--- config.mk ---
export PLATFORM = ihp-sg13g2
export DESIGN_NAME = controlador_copia_memoria
export DESIGN_NICKNAME = d
export VERILOG_FILES = /design/src/rtl/controlador_copia_memoria.sv
export SDC_FILE = /design/constraint.sdc
export NUM_CORES = 1
export LEC_CHECK = 0
export BUFFER_PORTS_ARGS = -buffer_cell sg13g2_buf_2
export CAP_MARGIN = 10
export CORE_UTILIZATION = 29
export DETAILED_ROUTE_END_ITERATION = 12
export GPL_ROUTABILITY_DRIVEN = 0
export GPL_TIMING_DRIVEN = 0
export PLACE_DENSITY_LB_ADDON = 0.2
export SETUP_SLACK_MARGIN = 0.1
export SLEW_MARGIN = 20
export SYNTH_ARGS = -nofsm -noshare
export SYNTH_HDL_FRONTEND = slang
export SYNTH_SLANG_ARGS = --single-unit
--- constraint.sdc ---
create_clock -name clk -period 1.6 [get_ports clk]
set_clock_uncertainty 0.2 [all_clocks]
set_input_delay 0.08 -clock clk [delete_from_list [all_inputs] [get_ports clk]]
set_output_delay 0.08 -clock clk [all_outputs]
set_load 0.1 [all_outputs]
--- src/rtl/controlador_copia_memoria.sv ---
// controlador_copia_memoria
// Bus initiator for the 256x8 synchronous data memory (memoria_dados).
// Performs either a forward block copy (origem -> destino, tamanho bytes)
// or a block fill (valor written to tamanho bytes starting at destino).
//
// Ports:
//   clk, rst         clock and asynchronous active-high reset
//   inicio           start request, sampled only while idle
//   modo             0 = copy, 1 = fill
//   origem           copy source start address
//   destino          destination start address
//   tamanho          byte count (0 = no transfer, just completes)
//   valor            fill byte
//   ocupado          high while the controller owns the memory port
//   concluido        one-cycle completion pulse
//   mem_writeEnable  memory write strobe
//   mem_endereco     memory address
//   mem_dadoEntrada  memory write data
//   mem_dadoSaida    memory read data, valid the cycle after its address

module controlador_copia_memoria #(
  parameter int LARG_END  = 8,
  parameter int LARG_DADO = 8
) (
  input  logic                 clk,
  input  logic                 rst,
  input  logic                 inicio,
  input  logic                 modo,
  input  logic [LARG_END-1:0]  origem,
  input  logic [LARG_END-1:0]  destino,
  input  logic [LARG_END-1:0]  tamanho,
  input  logic [LARG_DADO-1:0] valor,
  output logic                 ocupado,
  output logic                 concluido,
  output logic                 mem_writeEnable,
  output logic [LARG_END-1:0]  mem_endereco,
  output logic [LARG_DADO-1:0] mem_dadoEntrada,
  input  logic [LARG_DADO-1:0] mem_dadoSaida
);

  localparam logic [LARG_END-1:0] UM = LARG_END'(1);

  typedef enum logic [2:0] {
    OCIOSO,
    LE,
    ESCREVE,
    PREENCHE,
    FIM
  } estado_t;

  estado_t estado, prox_estado;

  logic [LARG_END-1:0]  ptr_o;
  logic [LARG_END-1:0]  ptr_d;
  logic [LARG_END-1:0]  cont;
  logic [LARG_DADO-1:0] reg_valor;

  // State register.
  always_ff @(posedge clk or posedge rst) begin
    if (rst) begin
      estado <= OCIOSO;
    end else begin
      estado <= prox_estado;
    end
  end

  // Pointers, byte counter and fill byte. Parameters are captured only on
  // the accepting edge, so later input changes cannot disturb a transfer.
  // Pointer increments wrap naturally at the address width.
  always_ff @(posedge clk or posedge rst) begin
    if (rst) begin
      ptr_o     <= '0;
      ptr_d     <= '0;
      cont      <= '0;
      reg_valor <= '0;
    end else begin
      case (estado)
        OCIOSO: begin
          if (inicio) begin
            ptr_o     <= origem;
            ptr_d     <= destino;
            cont      <= tamanho;
            reg_valor <= valor;
          end
        end
        ESCREVE: begin
          ptr_o <= ptr_o + UM;
          ptr_d <= ptr_d + UM;
          cont  <= cont - UM;
        end
        PREENCHE: begin
          ptr_d <= ptr_d + UM;
          cont  <= cont - UM;
        end
        default: ;
      endcase
    end
  end

  // Next-state and output decode. The memory port is driven only from state
  // and registers; the single exception is the write data in ESCREVE, which
  // forwards the byte the memory returns for the address presented in LE.
  // A transfer ends when the counter is about to step from 1 to 0.
  always_comb begin
    prox_estado     = estado;
    ocupado         = 1'b1;
    concluido       = 1'b0;
    mem_writeEnable = 1'b0;
    mem_endereco    = '0;
    mem_dadoEntrada = '0;

    case (estado)
      OCIOSO: begin
        ocupado = 1'b0;
        if (inicio) begin
          if (tamanho == '0) begin
            prox_estado = FIM;
          end else if (modo) begin
            prox_estado = PREENCHE;
          end else begin
            prox_estado = LE;
          end
        end
      end
      LE: begin
        mem_endereco = ptr_o;
        prox_estado  = ESCREVE;
      end
      ESCREVE: begin
        mem_endereco    = ptr_d;
        mem_writeEnable = 1'b1;
        mem_dadoEntrada = mem_dadoSaida;
        prox_estado     = (cont == UM) ? FIM : LE;
      end
      PREENCHE: begin
        mem_endereco    = ptr_d;
        mem_writeEnable = 1'b1;
        mem_dadoEntrada = reg_valor;
        prox_estado     = (cont == UM) ? FIM : PREENCHE;
      end
      FIM: begin
        concluido   = 1'b1;
        prox_estado = OCIOSO;
      end
      default: begin
        prox_estado = OCIOSO;
      end
    endcase
  end

endmodule

==> impl_metrics.ini, run 1 <==
[placement]
placement.io_buffers = 62
pre_cts_slack_ns = -0.0426
dp_hpwl_um = 8460
dp.cells = 358

[critical_path]
critical_path_required_ns = 1.51
critPathKind = reg -> reg
crit_chain = buf_4 > buf_8 > or2_1 > nor3_1 > buf_4 > buf_2 > mux2_1
cp_common_cell = buf_4
critPathBufInv = 4
cp-end-kind = flip-flop
r2r_cells = 7
timing.rr.end = reg_valor[7]
slowest_delay_ns = 0.19
critPathTopFamily = buffers and inverters
startpoint_type = flip-flop
crit_fanout = 8
worstPathArrival_ns = 1.39
reg2reg_slack_ns = 0.12
r2r-start = estado[0]
cp_slowest_cell = dfrbpq_2

[routing]
drt_iter0_drc = 145
wirelength_um = 11200
vias = 2438
wl_metal4_um = 152
route.metal3.wl_um = 5150
drt-metal2-wl_um = 5850
ant_nets = 0
viasPerCell = 5.95
dr.pass1.iters = 4
drcViolationCount = 0
routedWlPerCell_um = 27.2

[power]
max-vdd-ir-drop_uv = 18500
pwr-share-clk_pct = 7.7
power.density_nw_per_um2 = 962
p_comb_share_pct = 57.6
p_int_mw = 3.25
seqPwrFrac_pct = 34.8
power.leakage_nw = 504
p_sw_mw = 2.43
sw_frac_of_total_pct = 42.8

[worst_hold_path]
hp-class = in -> async

[cts]
clock_latency_ns = 0.23
cts_root_buf = buf_4
cts_max_path_buffers = 2
clock_sinks = 35
cts_buffers = 9
path_clk_slew_ns = 0.04
cts_tree = done
h-tree-depth = 3

[sta]
rsz0062_at_grt = yes
max_slew_margin_pct = 87.1
drv_fanout = 0
holdWs_ns = 0.111
min_period_ns = 1.48
tns_ns = 0
setup_viol = 0
worst_pin_slew_ns = 0.322
fmax_mhz = 677
post-route-period-util_pct = 92.3
drv_slew = 0
report.final.hold_viol_count = 0
setup_slack_ns = 0.123

[global_routing]
grt_overflow = 0
grt_max_degree = 9
grt_pass1_wl_um = 17000
grt_pass1_vias = 2580
antenna_found_initial = 0
grt_use_total_pct = 6.42

[yosys]
synthFlopType = dfrbpq_1
synth_top_area_cell = dfrbpq_1
avgSynthCellArea_um2 = 14.6
yosysSeqAreaShare_pct = 42.9
postSynthCellCount = 273
yosys-top-cells-count = dfrbpq_1, a21oi_1, o21ai_1
yosysTopAreaCellShare_pct = 42.9
synth_most_common_cell = dfrbpq_1
synth.distinct_cells = 31
synth_seq_cells = 35
yosys_warnings = 1
synthTopCellsByArea = dfrbpq_1, a21oi_1, o21ai_1
syn-num-nets = 317
netlist_area_um2 = 4000

[floorplan]
row_count = 30
n_tap_cell = 0
die_x_um = 152
dieArea_um2 = 23200
die_height_um = 152
coreArea_um2 = 13200
start_util_pct = 30.2
ios = 63

[finish]
drive_gt1_share_pct = 27.8
regArea_um2 = 1720
fillers = 807
synthToLayoutAreaGrowth_pct = 47.8
fin_cells = 410
multi_input_comb_area_um2 = 2060
diodes = 0
nets = 451

[run_status]
status = complete, no violations

[job]
drv_cap = 0
[kinds of logic (layout without fill, tap and decap cells)]
| logic type | count (synthesis) | count (layout) | synth area share, % |
|---|---|---|---|
| buf+inv | 35 | 172 | 6.90 |
| flops | 35 | 35 | 42.9 |
| compound gates | 84 | 84 | 21.1 |
| mux | 9 | 9 | 4.09 |
| simple gates | 110 | 110 | 25.0 |
[registers in the layout, summed over array words and instances, names as in the netlist]
| name | flops |
|---|---|
| cont | 8 |
| estado | 3 |
| ptr_d | 8 |
| ptr_o | 8 |
| reg_valor | 8 |
[timing repair]
item,4_1_cts,5_1_grt
hold buffers,36,0
setup buffers,0,2
resized for setup,48,23
setup endpoints to repair,36,40
pin swaps,6,3
endpoints found under the hold margin,35,0
[tightest hold or removal path, delay by kind of cell]
kind / cells / cell delay [ns]
buf+inv: 3 / 0.30
[metal layers]
| metal | GRT usage (%) | share of wire, % | vias up |
|---|---|---|---|
| Metal4 | 0 | 1.4 | 0 |
| Metal5 | 0 | 0 | - |
| Metal3 | 10.5 | 46 | 35 |
| Metal1 | - | - | 1274 |
| Metal2 | 15.7 | 52 | 1129 |
[metrics by stage]
step	util (%)	power, mW	area [um2]
after floorplan	-	3.91	4000
after global placement	34.5	4.50	4570
after detailed placement	35.8	4.58	4730
after CTS	43.6	5.54	5760
after global routing	44.6	5.96	5900
final	44.6	5.68	5900
[cell usage in the layout, fill, tap and decap left out, drive strengths merged]
cell type / Yosys / routed
a21o: 9 / 9
a21oi: 34 / 34
a221oi: 5 / 5
a22oi: 9 / 9
and2: 4 / 4
and3: 2 / 2
and4: 2 / 2
buf: 18 / 114
dfrbpq: 35 / 35
dlygate4sd3: 0 / 36
inv: 17 / 22
mux2: 9 / 9
nand2: 28 / 28
nand2b: 13 / 13
nand3: 18 / 18
nand3b: 2 / 2
nand4: 7 / 7
nor2: 14 / 14
nor2b: 1 / 1
nor3: 8 / 8
nor4: 7 / 7
o21ai: 27 / 27
or2: 2 / 2
or3: 2 / 2
[worst max-delay path by stage]
stage	start	depth (start not counted)	end	slack (ns)
final	estado[0]	7	reg_valor[7]	0.12
after global routing	estado[0]	7	reg_valor[7]	0.05
after CTS	estado[2]	6	mem_writeEnable	0.10
after detailed placement	estado[0]	7	reg_valor[3]	-0.04
after global placement	rst	2	ptr_o[4]	0.11
after floorplan	estado[0]	4	mem_endereco[3]	0.16
[layout make-up]
type	instances	area share, %
clock inverters	5	0.461
flip-flops and latches	35	29.1
multi-input cells	203	34.9
inverters	17	1.75
repair buffers	123	27.9
plain buffers	18	3.66
clock buffers	9	2.21
[power by group through the flow]
| stage | Sequential (mW) | Combinational (mW) | Clock [mW] |
|---|---|---|---|
| detailed placement | 1.98 | 2.60 | 0 |
| finish | 1.97 | 3.27 | 0.435 |
| floorplan | 1.89 | 2.02 | 0 |
| global route | 2.01 | 3.48 | 0.477 |
| CTS | 1.97 | 3.14 | 0.441 |
| global placement | 1.98 | 2.52 | 0 |
(Power assumes the default switching activity.)
==> run 2, diff against run 1 <==
--- a/config.mk
+++ b/config.mk
@@ -12,6 +12,7 @@
 export GPL_ROUTABILITY_DRIVEN = 0
 export GPL_TIMING_DRIVEN = 0
 export PLACE_DENSITY_LB_ADDON = 0.2
+export RECOVER_POWER = 100
 export SETUP_SLACK_MARGIN = 0.1
 export SLEW_MARGIN = 20
 export SYNTH_ARGS = -nofsm -noshare
==> run 2 against run 1 <==
Final area fell by 4.0%. Final cell count unchanged. Critical endpoint is now concluido. Setup slack worse by 0.011 ns.
==> impl_metrics.ini, run 2 (same netlist as run 1, synthesis figures left out) <==
[run_status]
status = complete, no violations

[critical_path]
slowest_delay_ns = 0.27
reg2reg_slack_ns = 0.12
cp-end-kind = output pin
critical_path_required_ns = 1.32
startpoint_type = flip-flop
critPathKind = reg -> out
crit_fanout = 8
worstPathArrival_ns = 1.21
cp_slowest_cell = buf_2
crit_chain = buf_4 > buf_8 > buf_2 > buf_8 > nor3_1 > buf_2

[finish]
layout.cells.most_common = buf_2
fillers = 839
mostFrequentLayoutCells = buf_2, dlygate4sd3_1, dfrbpq_1, a21oi_1
regArea_um2 = 1720
nets = 451
multi_input_comb_area_um2 = 2040
diodes = 0
fin_cells = 410
drive_gt1_share_pct = 25.1
synthToLayoutAreaGrowth_pct = 41.9
stdcell_area_um2 = 5670

[routing]
ant_nets = 0
drt-metal2-wl_um = 5880
viasPerCell = 5.92
route.metal3.wl_um = 5190
routedWlPerCell_um = 27.3
wirelength_um = 11200
drcViolationCount = 0
highest_layer = Metal4
drt_iter0_drc = 160
wl_metal4_um = 126
vias = 2428
dr.pass1.iters = 4

[cts]
clock_latency_ns = 0.24
h-tree-depth = 3
clock_sinks = 35
cts_tree = done
path_clk_slew_ns = 0.04
cts_buffers = 9
cts_max_path_buffers = 2
cts_root_buf = buf_4

[floorplan]
n_tap_cell = 0
dieArea_um2 = 23200
die_x_um = 152
start_util_pct = 30.2
die_height_um = 152
ios = 63
row_count = 30
coreArea_um2 = 13200

[global_routing]
grt_use_total_pct = 6.42
antenna_found_initial = 0
grt_pass1_vias = 2580
grt_max_degree = 9
grt_pass1_wl_um = 17000
grt_overflow = 0

[placement]
dp_hpwl_um = 8460
dpl_cell_area_um2 = 4730
pre_cts_slack_ns = -0.0426
placement.io_buffers = 62
dp.cells = 358

[power]
power.density_nw_per_um2 = 932
max-vdd-ir-drop_uv = 10000
power.leakage_nw = 508
power_mw = 5.29

[sta]
rsz0062_at_grt = yes
min_period_ns = 1.49
drv_fanout = 0
report.final.hold_viol_count = 0
worst_pin_slew_ns = 0.423
max_slew_margin_pct = 83.1
post-route-period-util_pct = 93.0
drv_slew = 0
setup_viol = 0
fmax_mhz = 672
setup_slack_ns = 0.112

[worst_hold_path]
hp-class = in -> async

[job]
drv_cap = 0
run 2: layout make-up:
class,instances,share of cell area (%)
Multi-Input combinational cell,203,35.9
Sequential cell,35,30.3
Timing Repair Buffer,123,25.5
Buffer,18,3.71
Clock buffer,9,2.30
Inverter,17,1.82
Clock inverter,5,0.480
run 2: power breakdown:
part | total (mW) | internal [mW] | switching [mW]
clock | 0.436 | 0.215 | 0.220
sequential | 1.97 | 1.73 | 0.247
combinational | 2.88 | 0.970 | 1.91
run 2: worst paths after layout:
check	startpoint	end	cells after the start
setup reg to reg	estado[0]	reg_valor[7]	7
hold reg to reg	cont[4]	cont[4]	2
max in group asynchronous	rst	reg_valor[7]	5
setup / recovery	estado[0]	concluido	6
min in group clk	cont[4]	cont[4]	2
hold / removal	rst	estado[0]	3
run 2: layer usage:
layer / vias up / GRT usage (%)
Metal1: 1272 / -
Metal2: 1132 / 15.7
Metal3: 24 / 10.5
Metal4: 0 / 0
Metal5: - / 0
run 2: what timing repair did:
item | 4_1_cts | 5_1_grt
setup buffers | 0 | 2
pin swaps | 6 | 3
endpoints found under the setup margin | 36 | 40
resized for setup | 48 | 23
gates cloned | 0 | 0
endpoints found under the hold margin | 35 | 0
hold buffers | 36 | 0
run 2: per-stage QoR:
stage	util, %	hold slack, ns	setup TNS (ns)
floorplan	-	-0.0212	0
global placement	34.5	0.0578	0
detailed placement	35.8	0.0633	-0.311
CTS	43.6	0.115	0
global route	42.9	0.130	0
finish	42.9	0.116	0
run 2: critical path: cells and delay by family (launching register included):
kind          cells  cell delay, ns
buf+inv           5            0.61
flops             1            0.19
simple gates      1            0.17
==> run 3, diff against run 2 <==
--- a/config.mk
+++ b/config.mk
@@ -7,12 +7,14 @@
 export LEC_CHECK = 0
 export BUFFER_PORTS_ARGS = -buffer_cell sg13g2_buf_2
 export CAP_MARGIN = 10
+export CELL_PAD_IN_SITES_DETAIL_PLACEMENT = 2
+export CELL_PAD_IN_SITES_GLOBAL_PLACEMENT = 2
 export CORE_UTILIZATION = 29
 export DETAILED_ROUTE_END_ITERATION = 12
 export GPL_ROUTABILITY_DRIVEN = 0
 export GPL_TIMING_DRIVEN = 0
 export PLACE_DENSITY_LB_ADDON = 0.2
-export RECOVER_POWER = 100
+export RECOVER_POWER = 25
 export SETUP_SLACK_MARGIN = 0.1
 export SLEW_MARGIN = 20
 export SYNTH_ARGS = -nofsm -noshare
==> run 3 against run 2 <==
Combinational power rose by 15%. Worst hold slack lost 0.0013 ns. Clock-buffer cell count is the same. Global-route usage is 1.2 points higher. Register-to-register slack gained 0.05 ns. Sequential power hardly changed. Largest cell class unchanged. Die area unchanged. Setup slack better by 0.031 ns. Largest power group unchanged. Highest routed layer unchanged.
==> impl_metrics.ini, run 3 (same netlist as run 1, synthesis figures left out) <==
[critical_path]
timing.rr.end = reg_valor[7]
critPathKind = in -> reg
startpoint = tamanho[1]
worstPathArrival_ns = 1.37
crit_fanout = 2
crit_path_end = estado[1]
r2r-start = estado[0]
reg2reg_slack_ns = 0.17
crit_chain = dlygate4sd3_1 > buf_2 > nor4_1 > nand2_1 > nand3_1 > dlygate4sd3_1 > o21ai_1
startpoint_type = primary input
cp_slowest_cell = dlygate4sd3_1
critical_path_required_ns = 1.51
cp_common_cell = dlygate4sd3_1
cp-end-kind = flip-flop
slowest_delay_ns = 0.37
r2r_cells = 7

[floorplan]
dieArea_um2 = 23200
ios = 63
die_x_um = 152
row_count = 30
die_height_um = 152
start_util_pct = 30.2
coreArea_um2 = 13200
n_tap_cell = 0

[power]
max-vdd-ir-drop_uv = 22400
power_mw = 5.75
power.density_nw_per_um2 = 975
power.leakage_nw = 493

[placement]
placement.io_buffers = 62
dp_hpwl_um = 9500

[finish]
diodes = 0
synthToLayoutAreaGrowth_pct = 47.5
fillers = 893
layout.cells.most_common = buf_2
drive_gt1_share_pct = 28.7
mostFrequentLayoutCells = buf_2, dlygate4sd3_1, dfrbpq_1, o21ai_1, a21oi_1
nets = 452

[sta]
fmax_mhz = 687
report.final.hold_viol_count = 0
post-route-period-util_pct = 91.0
drv_fanout = 0
setup_viol = 0
drv_slew = 0
worst_pin_slew_ns = 0.363
min_period_ns = 1.46
tns_ns = 0
max_slew_margin_pct = 85.5
rsz0062_at_grt = no

[global_routing]
grt_overflow = 0
grt_pass1_wl_um = 19900
grt_use_total_pct = 7.66
antenna_found_initial = 0
grt_max_degree = 9
grt_pass1_vias = 2780

[cts]
cts_buffers = 9
clock_sinks = 35
cts_tree = done
clock_latency_ns = 0.24
cts_root_buf = buf_4
cts_max_path_buffers = 2
path_clk_slew_ns = 0.04
h-tree-depth = 3

[routing]
drcViolationCount = 0
drt_iter0_drc = 153
wirelength_um = 12900
routedWlPerCell_um = 31.5
dr.pass1.iters = 4
ant_nets = 0
vias = 2501
viasPerCell = 6.09

[run_status]
status = complete, no violations

[job]
drv_cap = 0

[worst_hold_path]
hp-class = in -> async
## run 3: changes by cell type in the layout (fill, tap and decap cells not counted), moves of 3 or more
cell	before	now
a21oi_1	29	26
a21oi_2	5	8
buf_1	24	17
buf_2	67	63
buf_8	9	21
## run 3: worst min path at each step
| stage | slack [ns] | endpoint |
|---|---|---|
| floorplan | -0.02 | estado[1] |
| global placement | 0.06 | estado[1] |
| detailed placement | 0.06 | ptr_d[0] |
| CTS | 0.11 | cont[6] |
| global route | 0.14 | ptr_o[4] |
| finish | 0.12 | ptr_d[2] |
## run 3: area by class of cell
type,instances,area (um2),area share [%]
multi-input cells,203,2060,35.0
flip-flops and latches,35,1720,29.1
repair buffers,124,1630,27.7
plain buffers,18,214,3.63
clock buffers,9,131,2.22
inverters,17,103,1.76
clock inverters,5,27.2,0.462
## run 3: repair_timing
item | in CTS | in global routing
endpoints found under the setup margin | 49 | 34
pin swaps | 5 | 6
hold endpoints to repair | 35 | 0
gates resized for setup | 48 | 24
setup buffers | 0 | 4
hold buffers | 35 | 0
## run 3: where the power goes
group	internal, mW	switching, mW	total [mW]
sequential	1.72	0.253	1.98
clock	0.216	0.244	0.460
combinational	1.28	2.03	3.31
## run 3: per-stage QoR
step           setup WS, ns  instances  instance area (um2)  hold WS, ns  util [%]
3_5_place_dp        -0.0984        358                 4730       0.0580      35.8
3_3_place_gp          0.104        335                 4570       0.0567      34.5
2_1_floorplan         0.160        273                 4000      -0.0212         -
4_1_cts              0.0907        407                 5730        0.114      43.3
6_report              0.144        411                 5890        0.115      44.5
5_1_grt               0.107        411                 5890        0.135      44.5
## run 3: critical path, delay by kind of cell
family / cells / cell delay, ns
buf+inv: 3 / 0.83
compound gates: 1 / 0.05
simple gates: 3 / 0.41
## run 3: per-layer routing
metal | up-vias | global-route usage, % | routed length (um)
Metal5 | - | 0 | 0
Metal4 | 0 | 0.117 | 195
Metal3 | 39 | 11.3 | 5140
Metal2 | 1186 | 20.4 | 7590
Metal1 | 1276 | - | -
